This design was run with modified .lib files in place of the original ASAP7 PDK's. Gate delays, capacitances and power were changed (see the excerpt below), so these are not the results of the original ASAP7. The PDK's .lef, .gds and wire RC files are unchanged.

File: src/rtl/aes_loopback_bist_if.sv
// AES top connection bundle: load strobe, keys and plaintext out; results and completion flags back.
interface aes_loopback_bist_if;
    logic         kld;
    logic [127:0] key_tx;
    logic [127:0] key_rx;
    logic [127:0] text_out;
    logic [127:0] enc_data;
    logic [127:0] dec_data;
    logic         enc_complete;
    logic         dec_complete;

    // BIST controller side
    modport master (
        output kld, key_tx, key_rx, text_out,
        input  enc_data, dec_data, enc_complete, dec_complete
    );

    // AES top side
    modport slave (
        input  kld, key_tx, key_rx, text_out,
        output enc_data, dec_data, enc_complete, dec_complete
    );
endinterface

File: src/rtl/aes_loopback_bist.sv
// aes_loopback_bist: streams LFSR plaintexts through an AES encrypt/decrypt top,
// checks every round trip and keeps run statistics (count, errors, first failure).
module aes_loopback_bist #(
    parameter int NUM_VECTORS    = 16,
    parameter int KLD_CYCLES     = 1,
    parameter int TIMEOUT_CYCLES = 1024,
    parameter int CNT_W          = 16
) (
    input  logic               clk,
    input  logic               rst,
    input  logic               start,
    input  logic [127:0]       key_in,
    input  logic [127:0]       seed,
    input  logic               fault_inject,
    aes_loopback_bist_if.master aes,
    output logic               busy,
    output logic               done,
    output logic               pass,
    output logic               timeout_flag,
    output logic [CNT_W-1:0]   vec_count,
    output logic [CNT_W-1:0]   err_count,
    output logic [CNT_W-1:0]   first_fail_idx
);
    localparam int WAIT_W = (TIMEOUT_CYCLES > 1) ? $clog2(TIMEOUT_CYCLES) : 1;
    localparam int LOAD_W = (KLD_CYCLES > 1) ? $clog2(KLD_CYCLES) : 1;

    localparam logic [CNT_W-1:0]  CNT_ZERO  = {CNT_W{1'b0}};
    localparam logic [CNT_W-1:0]  CNT_ALL1  = {CNT_W{1'b1}};
    localparam logic [CNT_W-1:0]  CNT_ONE   = CNT_W'(32'd1);
    localparam logic [CNT_W-1:0]  CNT_LAST  = CNT_W'(NUM_VECTORS);
    localparam logic [WAIT_W-1:0] WAIT_ZERO = WAIT_W'(32'd0);
    localparam logic [WAIT_W-1:0] WAIT_ONE  = WAIT_W'(32'd1);
    localparam logic [WAIT_W-1:0] WAIT_LAST = WAIT_W'(TIMEOUT_CYCLES - 1);
    localparam logic [LOAD_W-1:0] LOAD_ZERO = LOAD_W'(32'd0);
    localparam logic [LOAD_W-1:0] LOAD_ONE  = LOAD_W'(32'd1);
    localparam logic [LOAD_W-1:0] LOAD_LAST = LOAD_W'(KLD_CYCLES - 1);

    typedef enum logic [2:0] {
        ST_IDLE  = 3'd0,
        ST_LOAD  = 3'd1,
        ST_WAIT  = 3'd2,
        ST_CHECK = 3'd3,
        ST_NEXT  = 3'd4,
        ST_DONE  = 3'd5
    } state_t;

    // Galois step with the GF(2^128) reduction polynomial x^128 + x^7 + x^2 + x + 1.
    function automatic logic [127:0] lfsr_step(input logic [127:0] v);
        lfsr_step = {v[126:0], 1'b0} ^ (v[127] ? 128'h87 : 128'h0);
    endfunction

    // An all-zero LFSR would lock up, so a zero seed is replaced by 1.
    function automatic logic [127:0] seed_fix(input logic [127:0] s);
        seed_fix = (s == 128'h0) ? 128'h1 : s;
    endfunction

    state_t              state_r, state_nxt_s;
    logic [LOAD_W-1:0]   load_cnt_r;
    logic [WAIT_W-1:0]   wait_cnt_r;
    logic [127:0]        lfsr_r, key_tx_r, key_rx_r, enc_cap_r, dec_cap_r;
    logic                enc_seen_r, ord_err_r;
    logic                kld_r, busy_r, done_r, tf_r;
    logic [CNT_W-1:0]    vec_r, err_r, ffi_r;
    logic                fail_s;
    logic [CNT_W-1:0]    vec_inc_s, err_inc_s;

    assign aes.kld        = kld_r;
    assign aes.key_tx     = key_tx_r;
    assign aes.key_rx     = key_rx_r;
    assign aes.text_out   = lfsr_r;
    assign busy           = busy_r;
    assign done           = done_r;
    assign pass           = done_r & (err_r == CNT_ZERO) & ~tf_r;
    assign timeout_flag   = tf_r;
    assign vec_count      = vec_r;
    assign err_count      = err_r;
    assign first_fail_idx = ffi_r;

    // Per-vector verdict and the saturating/incrementing counter values.
    always_comb begin
        fail_s    = ord_err_r | (dec_cap_r != lfsr_r) | (enc_cap_r == lfsr_r);
        vec_inc_s = vec_r + CNT_ONE;
        err_inc_s = (err_r == CNT_ALL1) ? err_r : (err_r + CNT_ONE);
    end

    // Next-state decision for the run sequencer.
    always_comb begin
        state_nxt_s = state_r;
        case (state_r)
            ST_IDLE, ST_DONE: begin
                if (start) state_nxt_s = ST_LOAD;
                else       state_nxt_s = state_r;
            end
            ST_LOAD: begin
                if (load_cnt_r == LOAD_LAST) state_nxt_s = ST_WAIT;
                else                         state_nxt_s = ST_LOAD;
            end
            ST_WAIT: begin
                if (aes.dec_complete)              state_nxt_s = ST_CHECK;
                else if (wait_cnt_r == WAIT_LAST)  state_nxt_s = ST_DONE;
                else                               state_nxt_s = ST_WAIT;
            end
            ST_CHECK: state_nxt_s = ST_NEXT;
            ST_NEXT: begin
                if (vec_inc_s == CNT_LAST) state_nxt_s = ST_DONE;
                else                       state_nxt_s = ST_LOAD;
            end
            default: state_nxt_s = ST_IDLE;
        endcase
    end

    // State register.
    always_ff @(posedge clk or posedge rst) begin
        if (rst) state_r <= ST_IDLE;
        else     state_r <= state_nxt_s;
    end

    // Strobes registered from the next state so they change together with the state.
    always_ff @(posedge clk or posedge rst) begin
        if (rst) begin
            kld_r  <= 1'b0;
            busy_r <= 1'b0;
            done_r <= 1'b0;
        end else begin
            kld_r  <= (state_nxt_s == ST_LOAD);
            busy_r <= (state_nxt_s != ST_IDLE) && (state_nxt_s != ST_DONE);
            done_r <= (state_nxt_s == ST_DONE);
        end
    end

    // Run datapath: key/LFSR latching, result capture and statistics.
    always_ff @(posedge clk or posedge rst) begin
        if (rst) begin
            load_cnt_r <= LOAD_ZERO;
            wait_cnt_r <= WAIT_ZERO;
            lfsr_r     <= 128'h0;
            key_tx_r   <= 128'h0;
            key_rx_r   <= 128'h0;
            enc_cap_r  <= 128'h0;
            dec_cap_r  <= 128'h0;
            enc_seen_r <= 1'b0;
            ord_err_r  <= 1'b0;
            tf_r       <= 1'b0;
            vec_r      <= CNT_ZERO;
            err_r      <= CNT_ZERO;
            ffi_r      <= CNT_ALL1;
        end else begin
            case (state_r)
                ST_IDLE, ST_DONE: begin
                    if (start) begin
                        key_tx_r   <= key_in;
                        key_rx_r   <= key_in ^ {127'd0, fault_inject};
                        lfsr_r     <= seed_fix(seed);
                        load_cnt_r <= LOAD_ZERO;
                        tf_r       <= 1'b0;
                        vec_r      <= CNT_ZERO;
                        err_r      <= CNT_ZERO;
                        ffi_r      <= CNT_ALL1;
                    end
                end
                ST_LOAD: begin
                    load_cnt_r <= load_cnt_r + LOAD_ONE;
                    wait_cnt_r <= WAIT_ZERO;
                    enc_seen_r <= 1'b0;
                    ord_err_r  <= 1'b0;
                end
                ST_WAIT: begin
                    wait_cnt_r <= wait_cnt_r + WAIT_ONE;
                    // Keep the first ciphertext, but always take the one coinciding with dec_complete.
                    if (aes.enc_complete && (!enc_seen_r || aes.dec_complete)) enc_cap_r <= aes.enc_data;
                    if (aes.enc_complete) enc_seen_r <= 1'b1;
                    if (aes.dec_complete) begin
                        dec_cap_r <= aes.dec_data;
                        ord_err_r <= ~enc_seen_r & ~aes.enc_complete;
                    end else if (wait_cnt_r == WAIT_LAST) begin
                        tf_r  <= 1'b1;
                        err_r <= err_inc_s;
                        if (ffi_r == CNT_ALL1) ffi_r <= vec_r;
                    end
                end
                ST_CHECK: begin
                    if (fail_s) begin
                        err_r <= err_inc_s;
                        if (ffi_r == CNT_ALL1) ffi_r <= vec_r;
                    end
                end
                ST_NEXT: begin
                    vec_r      <= vec_inc_s;
                    lfsr_r     <= lfsr_step(lfsr_r);
                    load_cnt_r <= LOAD_ZERO;
                end
                default: begin
                end
            endcase
        end
    end
endmodule
File: src/flat_wrapper.sv
// flat-port wrapper written by rule: the top's interface ports become plain ports
module aes_loopback_bist_flat 
#(
    parameter int NUM_VECTORS    = 16,
    parameter int KLD_CYCLES     = 1,
    parameter int TIMEOUT_CYCLES = 1024,
    parameter int CNT_W          = 16
)
  (clk, rst, start, key_in, seed, fault_inject, busy, done, pass, timeout_flag, vec_count, err_count, first_fail_idx, aes_kld, aes_key_tx, aes_key_rx, aes_text_out, aes_enc_data, aes_dec_data, aes_enc_complete, aes_dec_complete);
  aes_loopback_bist_if aes_i ();
  input  logic clk;
  input  logic rst;
  input  logic start;
  input  logic [127:0] key_in;
  input  logic [127:0] seed;
  input  logic fault_inject;
  output logic busy;
  output logic done;
  output logic pass;
  output logic timeout_flag;
  output logic [CNT_W-1:0] vec_count;
  output logic [CNT_W-1:0] err_count;
  output logic [CNT_W-1:0] first_fail_idx;
  output wire logic [$bits(aes_i.kld)-1:0] aes_kld;
  output wire logic [$bits(aes_i.key_tx)-1:0] aes_key_tx;
  output wire logic [$bits(aes_i.key_rx)-1:0] aes_key_rx;
  output wire logic [$bits(aes_i.text_out)-1:0] aes_text_out;
  input wire logic [$bits(aes_i.enc_data)-1:0] aes_enc_data;
  input wire logic [$bits(aes_i.dec_data)-1:0] aes_dec_data;
  input wire logic [$bits(aes_i.enc_complete)-1:0] aes_enc_complete;
  input wire logic [$bits(aes_i.dec_complete)-1:0] aes_dec_complete;
  assign aes_kld = aes_i.kld;
  assign aes_key_tx = aes_i.key_tx;
  assign aes_key_rx = aes_i.key_rx;
  assign aes_text_out = aes_i.text_out;
  assign aes_i.enc_data = aes_enc_data;
  assign aes_i.dec_data = aes_dec_data;
  assign aes_i.enc_complete = aes_enc_complete;
  assign aes_i.dec_complete = aes_dec_complete;
  aes_loopback_bist #(.NUM_VECTORS(NUM_VECTORS), .KLD_CYCLES(KLD_CYCLES), .TIMEOUT_CYCLES(TIMEOUT_CYCLES), .CNT_W(CNT_W)) u_core (.clk(clk), .rst(rst), .start(start), .key_in(key_in), .seed(seed), .fault_inject(fault_inject), .aes(aes_i), .busy(busy), .done(done), .pass(pass), .timeout_flag(timeout_flag), .vec_count(vec_count), .err_count(err_count), .first_fail_idx(first_fail_idx));
endmodule
File: config.mk
export PLATFORM = asap7
export DESIGN_NAME = aes_loopback_bist_flat
export DESIGN_NICKNAME = d
export VERILOG_FILES = /design/src/rtl/aes_loopback_bist_if.sv /design/src/rtl/aes_loopback_bist.sv /design/src/flat_wrapper.sv
export SDC_FILE = /design/constraint.sdc
export NUM_CORES = 2
export LEC_CHECK = 0
export BC_NLDM_LIB_FILES = /design/modified/asap7sc7p5t_AO_RVT_FF_nldm_211120.lib /design/modified/asap7sc7p5t_INVBUF_RVT_FF_nldm_220122.lib /design/modified/asap7sc7p5t_OA_RVT_FF_nldm_211120.lib /design/modified/asap7sc7p5t_SIMPLE_RVT_FF_nldm_211120.lib /design/modified/asap7sc7p5t_SEQ_RVT_FF_nldm_220123.lib
export BUFFER_PORTS_ARGS = -buffer_cell BUFx2_ASAP7_75t_R
export CAP_MARGIN = 20
export CORE_AREA = 2 2 34.9 35.1
export CORNER = BC
export CTS_CLUSTER_SIZE = 40
export DETAILED_ROUTE_END_ITERATION = 16
export DIE_AREA = 0 0 36.9 37.1
export GPL_TIMING_DRIVEN = 0
export PLACE_DENSITY = 0.76
export SYNTH_ARGS = -nofsm -noshare
export SYNTH_HDL_FRONTEND = slang
export SYNTH_SLANG_ARGS = --single-unit
File: constraint.sdc
# times in ps, capacitances in fF
create_clock -name clk -period 6360 [get_ports clk]
set_input_delay 318 -clock clk [delete_from_list [all_inputs] [get_ports clk]]
set_output_delay 318 -clock clk [all_outputs]
set_load 2 [all_outputs]
File: asap7_excerpts/config.mk
# From asap7/config.mk (excerpt)
# A value set with ?= is a default, which the design's own settings replace.
export DONT_USE_CELLS          = *x1p*_ASAP7* *xp*_ASAP7*
export DONT_USE_CELLS          += SDF* ICG*
export IO_PLACER_H             ?= M4
export IO_PLACER_V             ?= M5
export PLACE_DENSITY ?= 0.60
export MIN_ROUTING_LAYER       ?= M2
export MIN_CLK_ROUTING_LAYER   ?= M4
export MAX_ROUTING_LAYER       ?= M7
File: asap7_excerpts/tech.lef
# From asap7/lef/asap7_tech_1x_201209.lef (excerpt)
LAYER M1
  TYPE ROUTING ;
  DIRECTION VERTICAL ;
  PITCH 0.036 ;
  WIDTH 0.018 ;
END M1
LAYER M2
  TYPE ROUTING ;
  DIRECTION HORIZONTAL ;
  WIDTH 0.018 ;
  PITCH 0.045 0.036 ;
END M2
LAYER M3
  TYPE ROUTING ;
  DIRECTION VERTICAL ;
  PITCH 0.036 ;
  WIDTH 0.018 ;
END M3
LAYER M4
  TYPE ROUTING ;
  DIRECTION HORIZONTAL ;
  PITCH 0.048 ;
  WIDTH 0.024 ;
END M4
LAYER M5
  TYPE ROUTING ;
  DIRECTION VERTICAL ;
  PITCH 0.048 ;
  WIDTH 0.024 ;
END M5
LAYER M6
  TYPE ROUTING ;
  DIRECTION HORIZONTAL ;
  PITCH 0.064 ;
  WIDTH 0.032 ;
END M6
LAYER M7
  TYPE ROUTING ;
  DIRECTION VERTICAL ;
  PITCH 0.064 ;
  WIDTH 0.032 ;
  TYPE ROUTING ;
  DIRECTION VERTICAL ;
END M7
# From asap7/lef/asap7sc7p5t_28_R_1x_220121a.lef (excerpt)
SITE asap7sc7p5t
  CLASS CORE ;
  SIZE 0.054 BY 0.270 ;
END asap7sc7p5t
File: asap7_excerpts/setRC.tcl
# From asap7/setRC.tcl (excerpt)
# kohm/um and fF/um, for estimates until the routed wires are extracted.
set_layer_rc -layer M2 -resistance 4.62311E-02 -capacitance 1.84542E-01
set_layer_rc -layer M3 -resistance 3.63251E-02 -capacitance 1.53955E-01
set_layer_rc -layer M4 -resistance 2.03083E-02 -capacitance 1.89434E-01
set_layer_rc -layer M5 -resistance 1.93005E-02 -capacitance 1.71593E-01
set_layer_rc -layer M6 -resistance 1.18619E-02 -capacitance 1.76146E-01
set_layer_rc -layer M7 -resistance 1.25311E-02 -capacitance 1.47030E-01
set_wire_rc -signal -resistance 3.23151E-02 -capacitance 1.73323E-01
set_wire_rc -clock -resistance 5.13971E-02 -capacitance 1.44549E-01
File: asap7_excerpts/modified/cells.lib
/* modified .lib: these are not the original PDK's values */
/* An excerpt, not the whole library; the values are the modified ones that the flow read. It holds,
   for a selection of cell families, the type with the most total area after synthesis. Some cells
   of the worst setup path after synthesis are included. Delay tables are given for some arcs of
   that path, cut to the rows and columns near its slews and loads. Of an arc's conditions, only
   those that set its delay on the path are kept. Further tables are examples, with their first few
   index points only. Units and nominal conditions, the same in each file, are given once. Other
   cells, attributes and tables are omitted. */
/* /design/modified/asap7sc7p5t_AO_RVT_FF_nldm_211120.lib (modified) */
library (asap7sc7p5t_AO_RVT_FF_nldm_211120) {
  delay_model : table_lookup;
  capacitive_load_unit (1,ff);
  leakage_power_unit : "1pW";
  time_unit : "1ps";
  voltage_unit : "1V";
  nom_voltage : 0.77;
  lu_table_template (delay_template_7x7_x1) {
    variable_1 : input_net_transition;
    variable_2 : total_output_net_capacitance;
  }
  cell (AOI211x1_ASAP7_75t_R) {
    area : 0.17496;
    pin (Y) {
      direction : output;
      function : "(!A1 * !B * !C) + (!A2 * !B * !C)";
      timing () {
        related_pin : "B";
        timing_sense : negative_unate;
        timing_type : combinational;
        when : "(!A1 * A2 * !C)";
        cell_rise (delay_template_7x7_x1) {
          index_1 ("5, 10, 20");
          index_2 ("0.72, 1.44, 2.88");
          values ( \
            "13.3616, 17.3595, 25.2258", \
            "14.9938, 19.015, 26.9136", \
            "17.6722, 22.1917, 30.2629" \
          );
        }
      }
    }
    pin (A1) {
      direction : input;
      capacitance : 0.879139;
    }
    pin (A2) {
      direction : input;
      capacitance : 0.95712;
    }
    pin (B) {
      direction : input;
      capacitance : 0.93607;
    }
    pin (C) {
      direction : input;
      capacitance : 1.01729;
    }
  }
  cell (AOI21x1_ASAP7_75t_R) {
    area : 0.11664;
    leakage_power () {
      value : 133.308;
    }
    pin (Y) {
      direction : output;
      function : "(!A1 * !B) + (!A2 * !B)";
    }
    pin (A1) {
      direction : input;
      capacitance : 1.1902;
    }
    pin (A2) {
      direction : input;
      capacitance : 1.04618;
    }
    pin (B) {
      direction : input;
      capacitance : 1.19196;
    }
  }
}
/* /design/modified/asap7sc7p5t_INVBUF_RVT_FF_nldm_220122.lib (modified) */
library (asap7sc7p5t_INVBUF_RVT_FF_nldm_211120) {
  lu_table_template (delay_template_7x7_x1) {
    variable_1 : input_net_transition;
    variable_2 : total_output_net_capacitance;
  }
  cell (BUFx2_ASAP7_75t_R) {
    area : 0.0729;
    leakage_power () {
      value : 124.379;
    }
    pin (Y) {
      direction : output;
      function : "A";
    }
    pin (A) {
      direction : input;
      capacitance : 0.525108;
    }
  }
  cell (BUFx6f_ASAP7_75t_R) {
    area : 0.1458;
    pin (Y) {
      direction : output;
      function : "A";
      timing () {
        related_pin : "A";
        timing_sense : positive_unate;
        timing_type : combinational;
        cell_fall (delay_template_7x7_x1) {
          index_1 ("10, 20");
          index_2 ("2.88, 5.76");
          values ( \
            "15.3699, 17.2317", \
            "18.9067, 20.7974" \
          );
        }
      }
    }
    pin (A) {
      direction : input;
      capacitance : 1.21318;
    }
  }
  cell (INVx1_ASAP7_75t_R) {
    area : 0.04374;
    leakage_power () {
      value : 93.2823;
    }
    pin (Y) {
      direction : output;
      function : "!A";
      timing () {
        related_pin : "A";
        timing_sense : negative_unate;
        timing_type : combinational;
        cell_rise (delay_template_7x7_x1) {
          index_1 ("5, 10, 20");
          index_2 ("0.72, 1.44");
          values ( \
            "6.641, 9.16615", \
            "8.53086, 11.3164", \
            "11.2054, 14.9054" \
          );
        }
      }
    }
    pin (A) {
      direction : input;
      capacitance : 0.567484;
    }
  }
}
/* /design/modified/asap7sc7p5t_OA_RVT_FF_nldm_211120.lib (modified) */
library (asap7sc7p5t_OA_RVT_FF_nldm_211120) {
  lu_table_template (delay_template_7x7_x1) {
    variable_1 : input_net_transition;
    variable_2 : total_output_net_capacitance;
  }
  power_lut_template (power_template_7x7_x1) {
    variable_1 : input_transition_time;
    variable_2 : total_output_net_capacitance;
  }
  cell (OA21x2_ASAP7_75t_R) {
    area : 0.10206;
    leakage_power () {
      value : 222.579;
    }
    pin (Y) {
      direction : output;
      function : "(A1 * B) + (A2 * B)";
      timing () {
        related_pin : "B";
        timing_sense : positive_unate;
        timing_type : combinational;
        when : "(A1 * A2)";
        cell_fall (delay_template_7x7_x1) {
          index_1 ("10, 20");
          index_2 ("1.44, 2.88");
          values ( \
            "17.3863, 19.9178", \
            "21.147, 23.7244" \
          );
        }
      }
      timing () {
        related_pin : "B";
        timing_sense : positive_unate;
        timing_type : combinational;
        when : "(A1 * !A2)";
        cell_rise (delay_template_7x7_x1) {
          index_1 ("5, 10, 20");
          index_2 ("1.44, 2.88");
          values ( \
            "19.9513, 23.0889", \
            "21.0806, 24.2162", \
            "23.2859, 26.4171" \
          );
        }
      }
      internal_power () {
        related_pin : "B";
        when : "(!A1 * A2)";
        rise_power (power_template_7x7_x1) {
          index_1 ("5, 10, 20");
          index_2 ("1.44, 2.88");
          values ( \
            "0.358182, 0.374758", \
            "0.348449, 0.363925", \
            "0.340603, 0.351678" \
          );
        }
      }
    }
    pin (A1) {
      direction : input;
      capacitance : 0.426666;
    }
    pin (A2) {
      direction : input;
      capacitance : 0.447458;
    }
    pin (B) {
      direction : input;
      capacitance : 0.439061;
    }
  }
}
/* /design/modified/asap7sc7p5t_SIMPLE_RVT_FF_nldm_211120.lib (modified) */
library (asap7sc7p5t_SIMPLE_RVT_FF_nldm_250407) {
  lu_table_template (delay_template_7x7) {
    variable_1 : input_net_transition;
    variable_2 : total_output_net_capacitance;
  }
  power_lut_template (power_template_7x7) {
    variable_1 : input_transition_time;
    variable_2 : total_output_net_capacitance;
  }
  cell (AND4x1_ASAP7_75t_R) {
    area : 0.10206;
    cell_leakage_power : 110.137;
    leakage_power () {
      value : 110.137;
    }
    pin (Y) {
      direction : output;
      function : "(A * B * C * D)";
      timing () {
        related_pin : "A";
        timing_sense : positive_unate;
        timing_type : combinational;
        cell_rise (delay_template_7x7) {
          index_1 ("5, 10, 20");
          index_2 ("0.72, 1.44, 2.88");
          values ( \
            "19.6053, 22.5772, 27.5659", \
            "20.7977, 23.7682, 28.7444", \
            "23.4666, 26.4236, 31.3848" \
          );
        }
      }
    }
    pin (A) {
      direction : input;
      capacitance : 0.683894;
    }
    pin (B) {
      direction : input;
      capacitance : 0.638413;
    }
    pin (C) {
      direction : input;
      capacitance : 0.636595;
    }
    pin (D) {
      direction : input;
      capacitance : 0.655258;
    }
  }
  cell (MAJx2_ASAP7_75t_R) {
    area : 0.13122;
    cell_leakage_power : 206.517;
    leakage_power () {
      value : 206.517;
    }
    pin (Y) {
      direction : output;
      function : "(A * B) + (A * C) + (B * C)";
      timing () {
        related_pin : "A";
        timing_sense : positive_unate;
        timing_type : combinational;
        cell_rise (delay_template_7x7) {
          index_1 ("5, 10");
          index_2 ("1.44, 2.88");
          values ( \
            "24.4489, 28.2314", \
            "26.5738, 30.3505" \
          );
        }
      }
    }
    pin (A) {
      direction : input;
      capacitance : 0.673291;
    }
    pin (B) {
      direction : input;
      capacitance : 1.27571;
    }
    pin (C) {
      direction : input;
      capacitance : 1.0986;
    }
  }
  cell (NAND2x1_ASAP7_75t_R) {
    area : 0.08748;
    cell_leakage_power : 97.8506;
    leakage_power () {
      value : 97.8506;
    }
    pin (Y) {
      direction : output;
      function : "(!A) + (!B)";
      timing () {
        related_pin : "B";
        timing_sense : negative_unate;
        timing_type : combinational;
        cell_rise (delay_template_7x7) {
          index_1 ("5, 10, 20");
          index_2 ("0.72, 1.44, 2.88");
          values ( \
            "6.60339, 8.81082, 13.0138", \
            "8.2721, 10.5114, 14.7236", \
            "10.649, 13.6104, 18.3007" \
          );
        }
      }
      internal_power () {
        related_pin : "B";
        rise_power (power_template_7x7) {
          index_1 ("5, 10, 20");
          index_2 ("0.72, 1.44, 2.88");
          values ( \
            "0.32115, 0.351121, 0.378543", \
            "0.292908, 0.318911, 0.349155", \
            "0.282923, 0.298479, 0.319348" \
          );
        }
      }
    }
    pin (A) {
      direction : input;
      capacitance : 0.884764;
    }
    pin (B) {
      direction : input;
      capacitance : 0.886051;
    }
  }
  cell (NOR2x1_ASAP7_75t_R) {
    area : 0.08748;
    cell_leakage_power : 67.4332;
    leakage_power () {
      value : 67.4332;
    }
    pin (Y) {
      direction : output;
      function : "(!A * !B)";
      timing () {
        related_pin : "A";
        timing_sense : negative_unate;
        timing_type : combinational;
        cell_rise (delay_template_7x7) {
          index_1 ("5, 10");
          index_2 ("0.72, 1.44");
          values ( \
            "10.0221, 12.8124", \
            "11.8222, 14.7016" \
          );
        }
      }
    }
    pin (A) {
      direction : input;
      capacitance : 0.947813;
    }
    pin (B) {
      direction : input;
      capacitance : 0.960645;
    }
  }
  cell (OR2x2_ASAP7_75t_R) {
    area : 0.08748;
    pin (Y) {
      direction : output;
      function : "(A) + (B)";
      timing () {
        related_pin : "A";
        timing_sense : positive_unate;
        timing_type : combinational;
        cell_rise (delay_template_7x7) {
          index_1 ("20, 40");
          index_2 ("1.44, 2.88");
          values ( \
            "20.6645, 23.2485", \
            "25.3531, 27.9883" \
          );
        }
      }
    }
    pin (A) {
      direction : input;
      capacitance : 0.533931;
    }
    pin (B) {
      direction : input;
      capacitance : 0.531999;
    }
  }
  cell (OR3x1_ASAP7_75t_R) {
    area : 0.08748;
    cell_leakage_power : 142.701;
    leakage_power () {
      value : 142.701;
    }
    pin (Y) {
      direction : output;
      function : "(A) + (B) + (C)";
    }
    pin (A) {
      direction : input;
      capacitance : 0.607936;
    }
    pin (B) {
      direction : input;
      capacitance : 0.570264;
    }
    pin (C) {
      direction : input;
      capacitance : 0.601029;
    }
  }
  cell (TIEHIx1_ASAP7_75t_R) {
    area : 0.04374;
    cell_leakage_power : 1.97185;
    leakage_power () {
      value : 1.97185;
    }
    pin (H) {
      direction : output;
      function : "1";
    }
  }
  cell (XOR2x2_ASAP7_75t_R) {
    area : 0.16038;
    cell_leakage_power : 305.977;
    leakage_power () {
      value : 305.977;
    }
    pin (Y) {
      direction : output;
      function : "(A * !B) + (!A * B)";
      timing () {
        related_pin : "A";
        timing_sense : non_unate;
        timing_type : combinational;
        cell_rise (delay_template_7x7) {
          index_1 ("5, 10");
          index_2 ("1.44, 2.88");
          values ( \
            "22.7668, 25.3148", \
            "24.2129, 26.765" \
          );
        }
      }
    }
    pin (A) {
      direction : input;
      capacitance : 0.886285;
    }
    pin (B) {
      direction : input;
      capacitance : 0.962749;
    }
  }
}
/* /design/modified/asap7sc7p5t_SEQ_RVT_FF_nldm_220123.lib (modified) */
library (asap7sc7p5t_SEQ_RVT_FF_nldm_220123) {
  lu_table_template (delay_template_7x7) {
    variable_1 : input_net_transition;
    variable_2 : total_output_net_capacitance;
  }
  power_lut_template (passive_power_template_7x1) {
    variable_1 : input_transition_time;
  }
  cell (DFFASRHQNx1_ASAP7_75t_R) {
    area : 0.37908;
    leakage_power () {
      value : 303.167;
    }
    pin (QN) {
      direction : output;
      function : "IQN";
      timing () {
        related_pin : "CLK";
        timing_sense : non_unate;
        timing_type : rising_edge;
        cell_rise (delay_template_7x7) {
          index_1 ("5, 10, 20");
          index_2 ("0.72, 1.44, 2.88");
          values ( \
            "44.3327, 48.571, 55.5665", \
            "46.1508, 50.4012, 57.4001", \
            "49.4002, 53.651, 60.6493" \
          );
        }
      }
    }
    pin (CLK) {
      direction : input;
      capacitance : 0.523278;
      internal_power () {
        when : "(!D * !RESETN * !SETN * !QN)";
        rise_power (passive_power_template_7x1) {
          index_1 ("5, 10, 20");
          values ( \
            "0.384675, 0.379109, 0.373718" \
          );
        }
      }
    }
    pin (D) {
      direction : input;
      capacitance : 0.648366;
    }
    pin (RESETN) {
      direction : input;
      capacitance : 0.835025;
    }
    pin (SETN) {
      direction : input;
      capacitance : 1.21104;
    }
    ff (IQN,IQNN) {
      clear : "!SETN";
      clocked_on : "CLK";
      next_state : "!D";
      preset : "!RESETN";
    }
  }
}
# results with the modified .lib
Cells and area after synthesis, for the excerpt's cell types
{ "synth_cells_by_type": {"columns": ["lib_cell", "count", "total_area_um2"], "rows": [
  ["DFFASRHQNx1", 581, 220.245],
  ["OA21x2", 432, 44.090],
  ["NAND2x1", 316, 27.644],
  ["XOR2x2", 155, 24.859],
  ["BUFx2", 319, 23.255],
  ["INVx1", 385, 16.840],
  ["AOI21x1", 141, 16.446],
  ["OR3x1", 164, 14.347],
  ["AND4x1", 31, 3.164],
  ["OR2x2", 17, 1.487],
  ["NOR2x1", 11, 0.962],
  ["BUFx6f", 5, 0.729],
  ["AOI211x1", 3, 0.525],
  ["MAJx2", 1, 0.131],
  ["TIEHIx1", 1, 0.044],
  ["types not in the excerpt (26)", 618, 66.397],
  ["all cells", 3180, 461.165]
]} }

Cell delays on the worst setup path before layout
Ideal clock, no wire load.
{ "synth_launch": {"kind": "input to register", "port_arrival_ps": 318.0} }
{ "synth_path_arcs": {"columns": ["lib_cell", "pins", "edge_in_out", "in_slew_ps", "fanout", "output_load_fF", "cell_delay_ps", "t_out_ps"], "rows": [
  ["NAND2x1", "B to Y", "fall to rise", 0.0, 5, 2.69, 10.8, 328.8],
  ["OR2x2", "A to Y", "rise to rise", 24.6, 3, 1.32, 21.5, 350.3],
  ["OA21x2", "B to Y", "rise to rise", 8.7, 4, 2.28, 22.6, 372.9],
  ["OAI21x1", "B to Y", "rise to fall", 14.2, 2, 1.51, 12.9, 385.9],
  ["BUFx6f", "A to Y", "fall to fall", 16.9, 10, 5.34, 19.4, 405.3],
  ["OA211x2", "C to Y", "fall to fall", 9.4, 2, 1.39, 34.9, 440.2],
  ["OA21x2", "B to Y", "fall to fall", 13.7, 1, 0.94, 17.9, 458.1],
  ["AOI211x1", "B to Y", "fall to rise", 8.6, 1, 0.60, 13.9, 471.9],
  ["AO21x1", "B to Y", "rise to rise", 28.7, 1, 0.65, 21.4, 493.3]
]} }
{ "synth_capture": {"arrival_ps": 493.3, "required_ps": 6342.0, "slack_ps": 5848.6} }

# results with the modified .lib
==> flow_metrics.py <==
metrics = {
    "logic_synthesis": {
        "ys_seq_area_frac": 0.478,
        "yosysWarnings": 1,
        "ys_ff_latch": 581,
        "synth_cells": 3180,
        "yosysUniqueCellTypes": 41,
        "synth.avg_cell_area_um2": 0.145,
        "netlist_area_um2": 461,
    },
    "die": {
        "rows": 122,
        "io_pins": 955,
        "fp.dieH_um": 37.1,
        "start_util": 0.426,
        "die_area_mm2": 0.00137,
        "die_x_um": 36.9,
        "fp.coreArea_mm2": 0.00108,
    },
    "cts": {
        "hold_buffers": 0,
        "cts-root-buf": "BUFx8",
        "cts_setup_buffers": 0,
        "cts_buffer_depth": 3,
        "htree_levels": 2,
        "tritoncts": "built",
        "worstSkewPairLatency_ps": 86,
        "cts_resized": 0,
        "clkTransAtPathRegs_ps": 17,
        "cts_buffers": 35,
        "clock_sinks": 581,
    },
    "pwr": {
        "switching_share": 0.351,
        "seqPwrFrac": 0.343,
        "power.switching_mw": 0.348,
        "peakVddDrop_uv": 1070,
        "power_density_mw_per_mm2": 1700,
        "clkPwrFrac": 0.114,
        "p_int_mw": 0.643,
        "p_leak_nw": 512,
        "combinationalPowerShare": 0.543,
    },
    "timing": {
        "relSlewSlack": 0.677,
        "finalWorstSetupSlack_ps": 5781,
        "tns_ps": 0,
        "setup_violations": 0,
        "slew_violations": 0,
        "fin_hold_ws_ps": 54.0,
        "rsz0062_at_grt": "false",
        "finClkSkew_ps": 8.28,
        "final.min_clock_period_ps": 579,
        "tightest_slew_ps": 103,
        "max_freq_mhz": 1730,
        "period_share": 0.0911,
        "hold_viol": 0,
    },
    "finish": {
        "final_nets": 5284,
        "diodes": 0,
        "syn_to_final_growth_pct": 26.5,
        "seq_area_um2": 220,
        "fillers": 5656,
        "postLayoutCellArea_um2": 584,
        "multi_input_area_um2": 197,
        "fin_util": 0.540,
        "final_layout_size_suffix_gt1_frac": 0.453,
    },
    "critical_path": {
        "critical_path_buf_inv_count": 1,
        "critical_path_class": "register to output port",
        "endpoint_kind": "output port",
        "slowest_delay_ps": 62,
        "cp_top_family": "simple AND/OR/NAND/NOR gates",
        "crit_required_ps": 6042,
        "ff2ff_path_depth": 9,
        "path_depth": 4,
        "worst_setup_path_start_kind": "register",
        "cp_common_cell": "AND5x1",
        "arrival_ps": 261,
        "cp_cell_sequence": "AND4x1 -> AND5x1 -> AND5x1 -> BUFx2",
        "critPathMaxFanout": 5,
        "cp_slowest_cell": "DFFASRHQNx1",
    },
    "routing": {
        "first_iter_violations": 1233,
        "drc": 0,
        "drt-total-wl_um": 20000,
        "drt.antenna.violating_nets": 0,
        "drt_first_pass_iters": 4,
        "viasPerCell": 7.92,
        "avgRoutedWirePerCell_um": 3.93,
        "vias": 40354,
    },
    "min_path": {
        "hold-path-cell-count": 1,
        "hold_path.class": "register to register",
    },
    "placement": {
        "numPortBuffers": 954,
        "dpl_worst_slack_ps": 5781,
        "dp_hpwl_um": 17100,
        "dpl_cell_area_um2": 570,
        "gp_congestion": 0.690,
    },
    "flow_run": {
        "cap_violations": 0,
    },
    "global_routing": {
        "grt_pass1_wl_um": 26300,
        "first_global_vias": 34224,
        "track_usage": 0.167,
        "grt_max_degree": 47,
        "overflow": 0,
    },
    "run_status": {
        "status": "finished, final reports clean",
    },
}
-- power groups by stage --
stage | combinational, mW | clock (mW) | sequential [mW]
2_1_floorplan | 0.404 | 0 | 0.329
3_3_place_gp | 0.527 | 0 | 0.362
3_5_place_dp | 0.532 | 0 | 0.342
4_1_cts | 0.534 | 0.112 | 0.338
5_1_grt | 0.553 | 0.116 | 0.341
6_report | 0.538 | 0.113 | 0.340
-- cells in the final DEF (no fill, tap or decap), types with 78 or more instances in the layout --
cell and n:
INVx1 384, BUFx2 1278, NAND2x1 316, OA211x2 138, AOI21x1 141, AO22x1 78
DFFASRHQNx1 581, XOR2x2 155, OR4x1 90, OA21x2 432, AO21x1 124, TIEHIx1 581
OR3x1 164
-- stage by stage --
step	power, mW	std cells
2_1_floorplan	0.734	3760
6_report	0.991	5095
5_1_grt	1.01	5095
3_3_place_gp	0.889	5020
4_1_cts	0.984	5095
3_5_place_dp	0.874	5035
-- flip-flops by register name, summed over array words and instances, names as in the netlist --
signal and flops:
u_core.busy 1, u_core.aes.text_out 128, u_core.aes.key_tx 1, u_core.aes.kld 1, u_core.vec_count 16, u_core.state_r 3, u_core.load_cnt_r 1, u_core.ord_err_r 1
u_core.err_count 16, u_core.dec_cap_r 128, u_core.aes.key_rx 128, u_core.timeout_flag 1, u_core.enc_seen_r 1, u_core.wait_cnt_r 10, u_core.done 1, u_core.first_fail_idx 16
u_core.enc_cap_r 128
-- final timing paths --
kind | startpoint | end | slack, ps
hold reg to reg | u_core.vec_count[3] | u_core.vec_count[3] | 54
hold / removal | u_core.vec_count[3] | u_core.vec_count[3] | 54
max in group asynchronous | rst | u_core.enc_cap_r[33] | 5814
setup / recovery | u_core.err_count[4] | pass | 5781
setup reg to reg | u_core.aes.text_out[11] | u_core.err_count[8] | 5952
min in group asynchronous | rst | u_core.aes.key_rx[3] | 247
-- cell type report --
type / count / area share
Sequential cell: 581 / 0.377
Multi-Input combinational cell: 1844 / 0.338
Timing Repair Buffer: 969 / 0.127
Tie cell: 581 / 0.0435
Buffer: 329 / 0.0419
Inverter: 425 / 0.0329
Clock buffer: 42 / 0.0197
Tap cell: 306 / 0.0153
Clock inverter: 18 / 0.00385
-- worst reg2reg max path, delay by kind of cell, from the launching register on --
kind                   cells  stage delay [ps]
AND/OR/NAND/NOR            5              166
AO/OA/AOI/OAI              2               75
flip-flops                 1               85
XOR/XNOR                   1               38
buffers and inverters      1               24
-- cells by family after synthesis --
family                   share of synthesized area
AO/OA/AOI/OAI                                0.232
buffers and inverters                       0.0946
AND/OR/NAND/NOR                              0.140
flip-flops                                   0.478
XOR/XNOR                                    0.0553
adder cells (fa/ha/maj)                   0.000285
other                                    0.0000948
-- per-layer routing --
metal	part of all wire	vias to the layer above	global-route usage	wire, um
M7	0.00065	-	0.000881	13
M6	0.0015	16	0.00152	31
M5	0.073	37	0.0706	1460
M4	0.21	818	0.115	4220
M3	0.46	4674	0.332	9290
M2	0.25	21602	0.306	5020
M1	-	13207	-	-
-- Yosys cell counts, drive strengths merged --
master,number,area share
AND2,12,0.0023
AND3,10,0.0019
AND4,31,0.0069
AND5,8,0.0020
AO21,127,0.024
AO22,82,0.023
AO221,16,0.0051
AO222,1,0.00038
AO32,5,0.0013
AOI21,141,0.036
AOI211,3,0.0011
BUF,329,0.053
DFFASRHQN,581,0.48
INV,425,0.042
MAJ,1,0.00028
NAND2,317,0.060
NOR2,12,0.0024
NOR3,2,0.00070
OA21,432,0.096
OA211,138,0.035
OAI21,32,0.0081
OAI22,8,0.0025
OR2,17,0.0032
OR3,164,0.031
OR4,91,0.020
OR5,35,0.0089
TIEHI,1,0.000095
XNOR2,3,0.0010
XOR2,156,0.054
Power figures use the tool's default switching activity.
